## config.mk

```make
export PLATFORM = asap7
export DESIGN_NAME = fir_sample_pacer_flat
export DESIGN_NICKNAME = d
export VERILOG_FILES = /design/src/rtl/fir_sample_pacer_pkg.sv /design/src/rtl/fir_sample_pacer_if.sv /design/src/rtl/fir_sample_pacer_fifo.sv /design/src/rtl/fir_sample_pacer.sv /design/src/flat_wrapper.sv
export SDC_FILE = /design/constraint.sdc
export NUM_CORES = 1
export LEC_CHECK = 0
export BUFFER_PORTS_ARGS = -buffer_cell BUFx2_ASAP7_75t_R
export CORE_ASPECT_RATIO = 0.8
export CORE_UTILIZATION = 50
export CORNER = BC
export DETAILED_ROUTE_END_ITERATION = 8
export HOLD_SLACK_MARGIN = 12.0
export PLACE_DENSITY = 0.75
export SLEW_MARGIN = 20
export SYNTH_ARGS = -nofsm -noshare
export SYNTH_HDL_FRONTEND = slang
export SYNTH_HIERARCHICAL = 1
export SYNTH_MINIMUM_KEEP_SIZE = 0
export SYNTH_SLANG_ARGS = --single-unit
```

## constraint.sdc

```tcl
# times in ps, capacitances in fF
create_clock -name clk -period 396 [get_ports clk]
set_input_delay 59.4 -clock clk [delete_from_list [all_inputs] [get_ports clk]]
set_output_delay 59.4 -clock clk [all_outputs]
set_load 2 [all_outputs]
```

## src/rtl/fir_sample_pacer_pkg.sv

```systemverilog
// Shared constants and FSM encoding for the FIR sample pacer.
package fir_sample_pacer_pkg;
    localparam int FIR_DATA_W     = 16;
    localparam int FIR_TAPS       = 32;
    localparam int FIR_MIN_PERIOD = FIR_TAPS + 1;
    localparam int CNT_W          = 16;

    typedef enum logic [1:0] {
        IDLE  = 2'd0,
        RUN   = 2'd1,
        ISSUE = 2'd2
    } state_t;
endpackage

```

## src/rtl/fir_sample_pacer_if.sv

```systemverilog
// Upstream sample handshake plus the paced xIn/sample output toward the FIR.
interface fir_sample_pacer_if #(
    parameter int DATA_W = 16
);
    logic [DATA_W-1:0] in_data;
    logic              in_valid;
    logic              in_ready;
    logic [DATA_W-1:0] xIn;
    logic              sample;

    modport master (output in_data, output in_valid, input in_ready, input xIn, input sample);
    modport slave  (input in_data, input in_valid, output in_ready, output xIn, output sample);
endinterface

```

## src/rtl/fir_sample_pacer_fifo.sv

```systemverilog
// Purpose: small synchronous FIFO with registered occupancy and combinational head read.
// Latency: a pushed word is visible at head the cycle after the push edge.
// Backpressure: pushes while full are dropped; full derives from the registered level only.
module fir_sync_fifo #(
    parameter int DATA_W = 16,
    parameter int DEPTH  = 8,
    localparam int AW    = $clog2(DEPTH)
) (
    input  logic              clk,
    input  logic              reset,
    input  logic              push,
    input  logic [DATA_W-1:0] push_dat,
    input  logic              pop,
    output logic [DATA_W-1:0] head,
    output logic [AW:0]       level,
    output logic              full,
    output logic              empty
);
    logic [DATA_W-1:0] mem [DEPTH];
    logic [AW-1:0]     wr_ptr;
    logic [AW-1:0]     rd_ptr;
    logic              do_push;
    logic              do_pop;

    assign full    = (level == (AW+1)'(DEPTH));
    assign empty   = (level == '0);
    assign do_push = push & ~full;
    assign do_pop  = pop & ~empty;
    assign head    = mem[rd_ptr];

    always_ff @(posedge clk) begin
        if (do_push) mem[wr_ptr] <= push_dat;
    end

    // Pointers wrap naturally because DEPTH is a power of two.
    always_ff @(posedge clk or negedge reset) begin
        if (!reset) begin
            wr_ptr <= '0;
            rd_ptr <= '0;
            level  <= '0;
        end else begin
            if (do_push) wr_ptr <= wr_ptr + AW'(1);
            if (do_pop)  rd_ptr <= rd_ptr + AW'(1);
            case ({do_push, do_pop})
                2'b10:   level <= level + (AW+1)'(1);
                2'b01:   level <= level - (AW+1)'(1);
                default: level <= level;
            endcase
        end
    end
endmodule

```

## src/rtl/fir_sample_pacer.sv

```systemverilog
// Purpose: buffers upstream samples and releases one per PERIOD clocks to a serial FIR.
// Latency: strobe lands one clock after the slot tick; backpressure via in_ready = ~full.
module fir_sample_pacer
    import fir_sample_pacer_pkg::*;
#(
    parameter int DATA_W     = FIR_DATA_W,
    parameter int DEPTH      = 8,
    parameter int PERIOD     = 34,
    parameter bit OFFSET_BIN = 1'b0
) (
    input  logic                     clk,
    input  logic                     reset,
    input  logic                     en,
    input  logic                     clr_flags,
    fir_sample_pacer_if.slave        bus,
    output logic [$clog2(DEPTH):0]   level,
    output logic                     underrun
);
    localparam logic [DATA_W-1:0] MSB_MASK = OFFSET_BIN ? {1'b1, {(DATA_W-1){1'b0}}} : '0;

    if (PERIOD < FIR_MIN_PERIOD) begin : g_period_chk
        $error("fir_sample_pacer: PERIOD shorter than one full FIR MAC pass");
    end

    state_t            state;
    logic [CNT_W-1:0]  cnt;
    logic              slot_tick;
    logic [DATA_W-1:0] head;
    logic              full;
    logic              empty;
    logic [DATA_W-1:0] xin_q;
    logic              sample_q;

    assign slot_tick    = en && (cnt == CNT_W'(PERIOD - 1));
    assign bus.in_ready = ~full;
    assign bus.xIn      = xin_q;
    assign bus.sample   = sample_q;

    fir_sync_fifo #(.DATA_W(DATA_W), .DEPTH(DEPTH)) u_fifo (
        .clk      (clk),
        .reset    (reset),
        .push     (bus.in_valid),
        .push_dat (bus.in_data),
        .pop      (state == ISSUE),
        .head     (head),
        .level    (level),
        .full     (full),
        .empty    (empty)
    );

    always_ff @(posedge clk or negedge reset) begin
        if (!reset) begin
            cnt <= '0;
        end else if (!en || slot_tick) begin
            cnt <= '0;
        end else begin
            cnt <= cnt + CNT_W'(1);
        end
    end

    // Sample and xIn are loaded on entry to ISSUE so the strobe is registered.
    always_ff @(posedge clk or negedge reset) begin
        if (!reset) begin
            state    <= IDLE;
            xin_q    <= '0;
            sample_q <= 1'b0;
            underrun <= 1'b0;
        end else begin
            sample_q <= 1'b0;
            case (state)
                IDLE: if (en) state <= RUN;
                RUN: begin
                    if (!en) begin
                        state <= IDLE;
                    end else if (slot_tick && !empty) begin
                        state    <= ISSUE;
                        sample_q <= 1'b1;
                        xin_q    <= head ^ MSB_MASK;
                    end
                end
                ISSUE:   state <= en ? RUN : IDLE;
                default: state <= IDLE;
            endcase

            if (state == RUN && slot_tick && empty) begin
                underrun <= 1'b1;
            end else if (clr_flags) begin
                underrun <= 1'b0;
            end
        end
    end
endmodule
```

## src/flat_wrapper.sv

```systemverilog
// flat-port wrapper written by rule: the top's interface ports become plain ports
module fir_sample_pacer_flat import fir_sample_pacer_pkg::*;
#(
    parameter int DATA_W     = FIR_DATA_W,
    parameter int DEPTH      = 8,
    parameter int PERIOD     = 34,
    parameter bit OFFSET_BIN = 1'b0
)
  (clk, reset, en, clr_flags, level, underrun, bus_in_data, bus_in_valid, bus_in_ready, bus_xIn, bus_sample);
  fir_sample_pacer_if #(.DATA_W(DATA_W)) bus_i ();
  input  logic clk;
  input  logic reset;
  input  logic en;
  input  logic clr_flags;
  output logic [$clog2(DEPTH):0] level;
  output logic underrun;
  input wire logic [$bits(bus_i.in_data)-1:0] bus_in_data;
  input wire logic [$bits(bus_i.in_valid)-1:0] bus_in_valid;
  output wire logic [$bits(bus_i.in_ready)-1:0] bus_in_ready;
  output wire logic [$bits(bus_i.xIn)-1:0] bus_xIn;
  output wire logic [$bits(bus_i.sample)-1:0] bus_sample;
  assign bus_i.in_data = bus_in_data;
  assign bus_i.in_valid = bus_in_valid;
  assign bus_in_ready = bus_i.in_ready;
  assign bus_xIn = bus_i.xIn;
  assign bus_sample = bus_i.sample;
  fir_sample_pacer #(.DATA_W(DATA_W), .DEPTH(DEPTH), .PERIOD(PERIOD), .OFFSET_BIN(OFFSET_BIN)) u_core (.clk(clk), .reset(reset), .en(en), .clr_flags(clr_flags), .bus(bus_i), .level(level), .underrun(underrun));
endmodule
```

==> results of run 1 <==
-- metrics by stage --
step | instances | utilization, % | hold WS [ps] | setup slack [ps]
2_1_floorplan | 1026 | - | 38.1 | 154
3_3_place_gp | 1112 | 52.5 | 40.1 | 124
3_5_place_dp | 1112 | 52.5 | 40.2 | 119
4_1_cts | 1146 | 55.0 | 15.9 | 114
5_1_grt | 1146 | 55.0 | 14.1 | 101
6_report | 1146 | 55.0 | 16.2 | 111
-- sequential cells by signal, indices dropped and copies added (netlist names) --
signal                count
u_core/cnt               16
u_core/u_fifo/rd_ptr      3
u_core/underrun           1
u_core/bus.sample         1
u_core/u_fifo/level       4
u_core/state              2
u_core/bus.xIn           16
u_core/u_fifo/mem       128
u_core/u_fifo/wr_ptr      3
-- worst max-delay path, stage by stage, from the launching register on --
cell and delay [ps]:
DFFASRHQNx1 72, AND4x1 41, INVx1 13, AND3x1 42, NAND3x1 70, AO21x1 24
-- path summary, 6_finish.rpt --
check | endpoint | slack (ps) | cells past startpoint
worst max register to register | u_core/bus.xIn[5]$_DFFE_PN0P_ | 111 | 5
min in group clk | u_core/u_fifo/mem[1][13]$_DFFE_PP_ | 17 | 2
worst min register to register | u_core/bus.xIn[15]$_DFFE_PN0P_ | 40 | 1
worst min-delay path | u_core/u_fifo/wr_ptr[2]$_DFFE_PN0P_ | 16 | 1
worst max-delay path | u_core/bus.xIn[5]$_DFFE_PN0P_ | 111 | 5
max in group asynchronous | u_core/bus.xIn[11]$_DFFE_PN0P_ | 334 | 1
-- per-layer routing --
metal	wire length [µm]	GRT usage [%]	part of all wire, %
M3	1100	17.3	46
M2	958	22.8	41
M5	43	2.04	1.8
M7	0	0	0
M6	0	0	0
M4	264	2.56	11
-- power by group --
group	internal [mW]	total, mW	switching, mW
registers	1.05	1.21	0.162
clock network	0.405	0.662	0.257
logic	0.482	0.950	0.467
total	1.94	2.82	0.886
-- logic make-up after synthesis --
group	synth area share, %
other	0.0708
AO/OA/AOI/OAI	21.9
AND/OR/NAND/NOR	21.9
flip-flops	44.3
adder cells (fa/ha/maj)	0.165
XOR/XNOR	0.920
buffers and inverters	10.7
-- cells in the final DEF, fill, tap and decap left out, types with 5 or more instances in the layout --
master and instances:
AND2x2 10, OAI21x1 12, NOR2x1 34, AND4x1 20, AO21x1 128, AND3x1 113
AO21x2 30, NAND2x1 77, INVx1 156, OA21x2 36, BUFx3 12, OA211x2 55
OR2x2 5, BUFx10 16, BUFx2 47, OR3x1 29, TIEHIx1 46, AOI21x1 5
DFFHQNx1 128, DFFASRHQNx1 46
-- what timing repair did --
item / CTS / global route
setup buffers: 0 / 0
endpoints found under the hold margin: 4 / 0
hold buffers: 2 / 0
-- final cells by class --
cell class	count	area, µm²	area share (%)
Clock buffer	27	5.64	4.26
Clock inverter	5	0.408	0.308
Inverter	156	6.82	5.15
Multi-Input combinational cell	578	55.5	41.9
Sequential cell	174	54.8	41.3
Tap cell	102	2.97	2.24
Tie cell	46	2.01	1.52
Timing Repair Buffer	58	4.48	3.38
==> results.json, run 1 <==
{
  "synth_top_cell_by_area": "DFFHQNx1",
  "fmax_mhz": 3510,
  "first_pass_iters": 6,
  "placed_area_um2": 126,
  "fin_crit_ps": 285,
  "yosysTopAreaCellShare_pct": 30.2,
  "antennaDiodeCount": 0,
  "grt-ovfl-total": 0,
  "p_per_area_nw_per_um2": 21300,
  "h-tree-depth": 4,
  "fillerInstances": 1238,
  "placementRows": 51,
  "cts_sinks": 174,
  "slew_headroom_pct": 28.0,
  "synth.cell_area_um2": 124,
  "maxSlewViolCount": 0,
  "portBuffers": 43,
  "grt_max_degree": 47,
  "required_ps": 443,
  "clock_latency_ps": 63,
  "cts_tree": "done",
  "cts_buffer_depth": 2,
  "drcViolationCount": 0,
  "worst-setup-path-type": "flop to flop",
  "async_flop_share_pct": 26.4,
  "clk_pin_slew_ps": 13,
  "setup_viol": 0,
  "ys_warn_count": 34,
  "nets": 1053,
  "fp.dieW_um": 19.6,
  "die_h_um": 16.1,
  "syn_area_per_cell_um2": 0.126,
  "synthCells": 982,
  "cts_root_buf": "BUFx4",
  "cap_violations": 0,
  "synth.area.top_cells": "DFFHQNx1 (30%), DFFASRHQNx1 (14%), AO21x1 (9.1%)",
  "tightestPinTransition_ps": 231,
  "yosysMostFrequentCell": "INVx1",
  "fin_area_um2": 133,
  "cts_resized": 0,
  "drt_wl_total_um": 2360,
  "r2r_start": "u_core/u_fifo/level[3]$_DFFE_PN0P_",
  "skew_ps": 4.48,
  "p_leak_nw": 76.9,
  "hold_path.class": "primary input to asynchronous set/reset pin",
  "startpoint_type": "flop",
  "power_mw": 2.82,
  "cp.arrival_ps": 332,
  "ir_drop_mv": 5.66,
  "outcome": "complete, no violations",
  "yosys_register_bits": 174,
  "vias_per_cell": 7.39,
  "endpoint_kind": "flop",
  "synth_commonest_cells": "INVx1 (156), AO21x1 (128), DFFHQNx1 (128)",
  "rsz0062_at_grt": "no",
  "numCtsBuffers": 17,
  "post_drt_wl_per_cell_um": 2.06,
  "synth-main-ff-cell": "DFFHQNx1",
  "grt_pass1_vias": 7388,
  "area_delta_synth_final_pct": 7.30,
  "critical_path.startpoint": "u_core/u_fifo/level[3]$_DFFE_PN0P_",
  "dieArea_um2": 314,
  "grt_pass1_wl_um": 3700,
  "fin_crit_sh_pct": 71.8,
  "hpwlAfterDp_um": 1500,
  "via_count": 8467,
  "core_um2": 241,
  "synth_seq_area_share_pct": 44.3,
  "grt_usage_pct": 9.13,
  "initial_core_util_pct": 51.3,
  "hold_viol_final": 0,
  "drive_gt1_share_pct": 22.9,
  "setup_tns_ps": 0,
  "ys_types": 36,
  "place_congestion": 0.540,
  "ant_nets": 0,
  "drt_iter0_drc": 230,
  "ios": 44,
  "crit_fanout": 18
}
(Power assumes the default switching activity.)
==> run 2: changes to the inputs <==
--- a/config.mk
+++ b/config.mk
@@ -11,7 +11,7 @@
 export CORNER = BC
 export DETAILED_ROUTE_END_ITERATION = 8
 export HOLD_SLACK_MARGIN = 12.0
-export PLACE_DENSITY = 0.75
+export PLACE_DENSITY = 0.78
 export SLEW_MARGIN = 20
 export SYNTH_ARGS = -nofsm -noshare
 export SYNTH_HDL_FRONTEND = slang
==> constraint.sdc (replaced) <==
# times in ps, capacitances in fF
create_clock -name clk -period 260 [get_ports clk]
set_input_delay 39 -clock clk [delete_from_list [all_inputs] [get_ports clk]]
set_output_delay 39 -clock clk [all_outputs]
set_load 2 [all_outputs]
==> run 2 against run 1 <==
Clock power grew 34%. Non-clock buffer count grew 66. Setup slack lost 79 ps. Sequential power grew 50%.
==> results.json, run 2 (synthesized netlist as in run 1, its figures left out) <==
{
  "path_cells": "BUFx6f > BUFx6f > NAND2x1 > OA211x2 > OR3x1 > OA21x2 > INVx1 > AND4x1 > AOI21x1",
  "first_pass_iters": 4,
  "place_congestion": 0.550,
  "grt_pass1_vias": 7694,
  "dieArea_um2": 314,
  "final_cell_mix": "INVx1 (156), AO21x1 (128), DFFHQNx1 (128), AND3x1 (113), BUFx2 (84)",
  "fmax_mhz": 4400,
  "r2r_slack_ps": 33,
  "switching_share_pct": 34.1,
  "antennaDiodeCount": 0,
  "die_h_um": 16.1,
  "cts_tree": "done",
  "dp.cells": 1139,
  "p_clk_share_pct": 20.9,
  "cpPeakStageDelay_ps": 51,
  "endpoint_kind": "flop",
  "power.net_switching_mw": 1.45,
  "ir_drop_mv": 8.88,
  "ios": 44,
  "fin_area_um2": 139,
  "grt_pass1_wl_um": 3850,
  "clock_latency_ps": 65,
  "vias_per_cell": 7.25,
  "path_common_cell": "BUFx6f",
  "required_ps": 314,
  "multi_input_area_um2": 55.5,
  "p_int_mw": 2.80,
  "hold_viol_final": 0,
  "drt_iter0_drc": 287,
  "cp.arrival_ps": 282,
  "hold_path.class": "primary input to asynchronous set/reset pin",
  "placed_area_um2": 129,
  "initial_core_util_pct": 51.3,
  "ff_latch_area_um2": 54.8,
  "tightestPinTransition_ps": 165,
  "area_delta_synth_final_pct": 12.3,
  "fillerInstances": 1207,
  "hold_buffers": 39,
  "hpwlAfterDp_um": 1610,
  "p_per_area_nw_per_um2": 30600,
  "core_um2": 241,
  "fin_crit_sh_pct": 87.5,
  "drt_wl_total_um": 2450,
  "cts_resized": 0,
  "clk_pin_slew_ps": 14,
  "cts_root_buf": "BUFx4",
  "slew_headroom_pct": 48.5,
  "numCtsBuffers": 17,
  "portBuffers": 43,
  "worst-setup-path-type": "flop to flop",
  "h-tree-depth": 4,
  "top_register": "u_core/u_fifo/mem",
  "drive_gt1_share_pct": 27.5,
  "via_count": 8786,
  "rsz0062_at_grt": "no",
  "ant_nets": 0,
  "crit_slowest_cell": "DFFASRHQNx1",
  "drcViolationCount": 0,
  "cts_setup_buffers": 0,
  "skew_ps": 4.55,
  "maxSlewViolCount": 0,
  "crit_fanout": 27,
  "grt-ovfl-total": 0,
  "cts_buffer_depth": 2,
  "grt_max_degree": 47,
  "largest_reg_flops": 128,
  "seq_power_share_pct": 42.7,
  "grt_usage_pct": 9.43,
  "combPwrFrac_pct": 36.4,
  "mostFrequentLayoutCell": "INVx1",
  "fin_crit_ps": 227,
  "stdcell_count": 1212,
  "setup_tns_ps": 0,
  "power_mw": 4.25,
  "p_leak_nw": 82.0,
  "outcome": "complete, no violations",
  "setup_viol": 0,
  "fp.dieW_um": 19.6,
  "cts_sinks": 174,
  "nets": 1119,
  "placementRows": 51,
  "post_drt_wl_per_cell_um": 2.02,
  "cap_violations": 0,
  "startpoint_type": "flop"
}
==> run 2: area by class of cell <==
type | count | share of cell area (%)
Clock buffer | 17 | 2.43
Timing Repair Buffer | 124 | 7.40
Inverter | 156 | 4.92
Clock inverter | 15 | 2.20
Tap cell | 102 | 2.14
Multi-Input combinational cell | 578 | 40.0
Sequential cell | 174 | 39.5
Tie cell | 46 | 1.45
==> run 2: worst paths after layout <==
kind | from | end | cells after the start
min in group clk | bus_in_data[0] | u_core/u_fifo/mem[4][0]$_DFFE_PP_ | 4
hold reg to reg | u_core/bus.xIn[15]$_DFFE_PN0P_ | u_core/bus.xIn[15]$_DFFE_PN0P_ | 1
setup / recovery | u_core/u_fifo/rd_ptr[0]$_DFFE_PN0P_ | u_core/bus.xIn[0]$_DFFE_PN0P_ | 9
max in group asynchronous | reset | u_core/bus.xIn[15]$_DFFE_PN0P_ | 2
hold / removal | reset | u_core/u_fifo/level[1]$_DFFE_PN0P_ | 2
setup reg to reg | u_core/u_fifo/rd_ptr[0]$_DFFE_PN0P_ | u_core/bus.xIn[0]$_DFFE_PN0P_ | 9
==> run 2: power groups by stage <==
| stage | Sequential (mW) | Clock, mW | Combinational (mW) |
|---|---|---|---|
| after floorplan | 1.83 | 0 | 1.40 |
| after global placement | 1.84 | 0 | 1.50 |
| after detailed placement | 1.85 | 0 | 1.51 |
| after CTS | 1.82 | 0.890 | 1.53 |
| after global routing | 1.83 | 0.918 | 1.61 |
| final | 1.81 | 0.886 | 1.55 |
==> run 2: metrics by stage <==
| stage | hold slack (ps) | setup WS (ps) | utilization (%) |
|---|---|---|---|
| floorplan | 22.1 | 18.4 | - |
| global placement | 41.1 | 39.5 | 53.7 |
| detailed placement | 39.9 | 36.9 | 53.7 |
| CTS | 12.5 | 34.4 | 57.5 |
| global route | 12.5 | 26.7 | 57.6 |
| finish | 14.7 | 32.5 | 57.6 |
==> run 2: worst max-delay path, delay by kind of cell, from the launching register on <==
family / cells / cell delay (ps)
AO/OA/AOI/OAI: 3 / 47
buffers and inverters: 3 / 57
flip-flops: 1 / 51
AND/OR/NAND/NOR: 3 / 53
==> run 2: routing by layer <==
layer	part of all wire [%]	up-vias	routed length, µm	track usage [%]
M1	-	3438	-	-
M2	41	4749	1020	24.4
M3	46	561	1130	17.6
M4	11	38	265	2.29
M5	1.6	0	39	1.91
M6	0	0	0	0
M7	0	-	0	0
==> run 3: changes to the inputs <==
--- a/config.mk
+++ b/config.mk
@@ -9,10 +9,10 @@
 export CORE_ASPECT_RATIO = 0.8
 export CORE_UTILIZATION = 50
 export CORNER = BC
+export CTS_BUF_LIST = BUFx4_ASAP7_75t_R BUFx8_ASAP7_75t_R
 export DETAILED_ROUTE_END_ITERATION = 8
 export HOLD_SLACK_MARGIN = 12.0
 export PLACE_DENSITY = 0.78
-export SLEW_MARGIN = 20
 export SYNTH_ARGS = -nofsm -noshare
 export SYNTH_HDL_FRONTEND = slang
 export SYNTH_HIERARCHICAL = 1
==> run 3 against run 2 <==
Non-clock buffer count fell by 4. Die area unchanged. Total power decreased by 2.2%. Final area fell by 0.55%. Critical endpoint is now u_core/bus.xIn[4]$_DFFE_PN0P_. Critical path depth is 1 lower. Worst hold slack better by 0.30 ps. Clock skew down 0.35 ps. Sequential share of layout area grew 0.22 points. Setup slack improved by 0.052 ps. First-iteration DRC count fell by 12%. Flip-flop and latch count unchanged.
==> results.json, run 3 (synthesized netlist as in run 1, its figures left out) <==
{
  "fin_crit_sh_pct": 87.5,
  "ios": 44,
  "cp.arrival_ps": 273,
  "final_cell_mix": "INVx1 (156), AO21x1 (128), DFFHQNx1 (128), AND3x1 (113), BUFx2 (80)",
  "p_int_mw": 2.72,
  "worst-setup-path-type": "flop to flop",
  "required_ps": 305,
  "fin_crit_ps": 227,
  "seq_power_share_pct": 43.7,
  "clk_pin_slew_ps": 16,
  "top_register": "u_core/u_fifo/mem",
  "cts_sinks": 174,
  "antennaDiodeCount": 0,
  "ir_drop_mv": 8.03,
  "outcome": "complete, no violations",
  "drcViolationCount": 0,
  "h-tree-depth": 4,
  "hold_path.class": "primary input to flop",
  "combPwrFrac_pct": 37.1,
  "initial_core_util_pct": 51.3,
  "post_drt_wl_per_cell_um": 2.01,
  "via_count": 8817,
  "grt-ovfl-total": 0,
  "hold_viol_final": 0,
  "maxSlewViolCount": 0,
  "numCtsBuffers": 17,
  "cts_root_buf": "BUFx4",
  "dieArea_um2": 314,
  "p_leak_nw": 81.1,
  "slew_headroom_pct": 45.7,
  "placementRows": 51,
  "vias_per_cell": 7.30,
  "largest_reg_flops": 128,
  "ff_latch_area_um2": 54.8,
  "first_pass_iters": 4,
  "endpoint_kind": "flop",
  "clock_latency_ps": 60,
  "core_um2": 241,
  "grt_usage_pct": 9.36,
  "drive_gt1_share_pct": 27.2,
  "setup_viol": 0,
  "cts_buffer_depth": 2,
  "place_congestion": 0.550,
  "final_util_pct": 57.3,
  "area_delta_synth_final_pct": 11.7,
  "crit_fanout": 27,
  "drt_wl_total_um": 2430,
  "ant_nets": 0,
  "skew_ps": 4.20,
  "nets": 1115,
  "p_clk_share_pct": 19.2,
  "fillerInstances": 1209,
  "switching_share_pct": 34.5,
  "fp.dieW_um": 19.6,
  "multi_input_area_um2": 55.5,
  "startpoint_type": "flop",
  "grt_max_degree": 47,
  "die_h_um": 16.1,
  "setup_tns_ps": 0,
  "hpwlAfterDp_um": 1610,
  "grt_pass1_vias": 7618,
  "cts_tree": "done",
  "portBuffers": 43,
  "cap_violations": 0,
  "p_per_area_nw_per_um2": 30100,
  "drt_iter0_drc": 253,
  "rsz0062_at_grt": "no",
  "power.net_switching_mw": 1.43,
  "grt_pass1_wl_um": 3820,
  "tightestPinTransition_ps": 174,
  "mostFrequentLayoutCell": "INVx1",
  "fmax_mhz": 4400
}
## run 3: changes by cell type in the layout (fill, tap and decap cells not counted)
| cell | before | now |
|---|---|---|
| BUFx2 | 84 | 80 |
| BUFx10 | 16 | 0 |
| BUFx8 | 0 | 16 |
## run 3: worst max-delay path, stage by stage (launching register included)
cell,delay [ps]
DFFASRHQNx1,52
BUFx6f,24
BUFx6f,27
NAND2x1,9
OA211x2,22
OR3x1,13
OA21x2,18
AND4x1,21
AO21x1,12
## run 3: area by class of cell
cell class,count,share of cell area (%)
Tap cell,102,2.16
Multi-Input combinational cell,578,40.2
Sequential cell,174,39.7
Tie cell,46,1.46
Inverter,156,4.95
Clock inverter,15,2.21
Timing Repair Buffer,120,7.23
Clock buffer,17,2.10
## run 3: stage by stage
stage / hold WS (ps) / worst slack, ps / instance area [µm²] / instances / power [mW]
floorplan: 22.1 / 18.4 / 125 / 1026 / 3.23
global placement: 41.1 / 39.5 / 129 / 1139 / 3.34
detailed placement: 39.9 / 36.9 / 129 / 1139 / 3.36
CTS: 12.1 / 35.1 / 138 / 1204 / 4.15
global route: 12.5 / 27.6 / 138 / 1208 / 4.27
finish: 15.0 / 32.6 / 138 / 1208 / 4.15
## run 3: power groups by stage
stage	Sequential [mW]	Combinational, mW	Clock [mW]
after floorplan	1.83	1.40	0
after global placement	1.84	1.50	0
after detailed placement	1.85	1.51	0
after CTS	1.81	1.53	0.802
after global routing	1.83	1.61	0.831
final	1.81	1.54	0.799
## run 3: what timing repair did
action                                 CTS  global route
gates resized for setup                  0             0
hold buffers                            33             4
setup buffers                            0             0
endpoints found under the hold margin  144             6
## run 3: final timing paths
path / startpoint / slack [ps] / depth (start not counted) / to
hold / removal: bus_in_data[3] / 15 / 3 / u_core/u_fifo/mem[1][3]$_DFFE_PP_
hold reg to reg: u_core/bus.xIn[15]$_DFFE_PN0P_ / 41 / 1 / u_core/bus.xIn[15]$_DFFE_PN0P_
max in group asynchronous: reset / 203 / 2 / u_core/bus.xIn[15]$_DFFE_PN0P_
min in group asynchronous: reset / 16 / 2 / u_core/u_fifo/level[1]$_DFFE_PN0P_
setup / recovery: u_core/u_fifo/rd_ptr[0]$_DFFE_PN0P_ / 33 / 8 / u_core/bus.xIn[4]$_DFFE_PN0P_
setup reg to reg: u_core/u_fifo/rd_ptr[0]$_DFFE_PN0P_ / 33 / 8 / u_core/bus.xIn[4]$_DFFE_PN0P_
## run 3: layer usage
| metal | wire length, µm | track usage, % | vias to the layer above | part of all wire, % |
|---|---|---|---|---|
| M1 | - | - | 3430 | - |
| M2 | 986 | 24.4 | 4757 | 41 |
| M3 | 1110 | 17.2 | 591 | 46 |
| M4 | 294 | 2.49 | 34 | 12 |
| M5 | 35 | 1.84 | 3 | 1.4 |
| M6 | 2 | 0 | 2 | 0.082 |
| M7 | 0 | 0 | - | 0 |
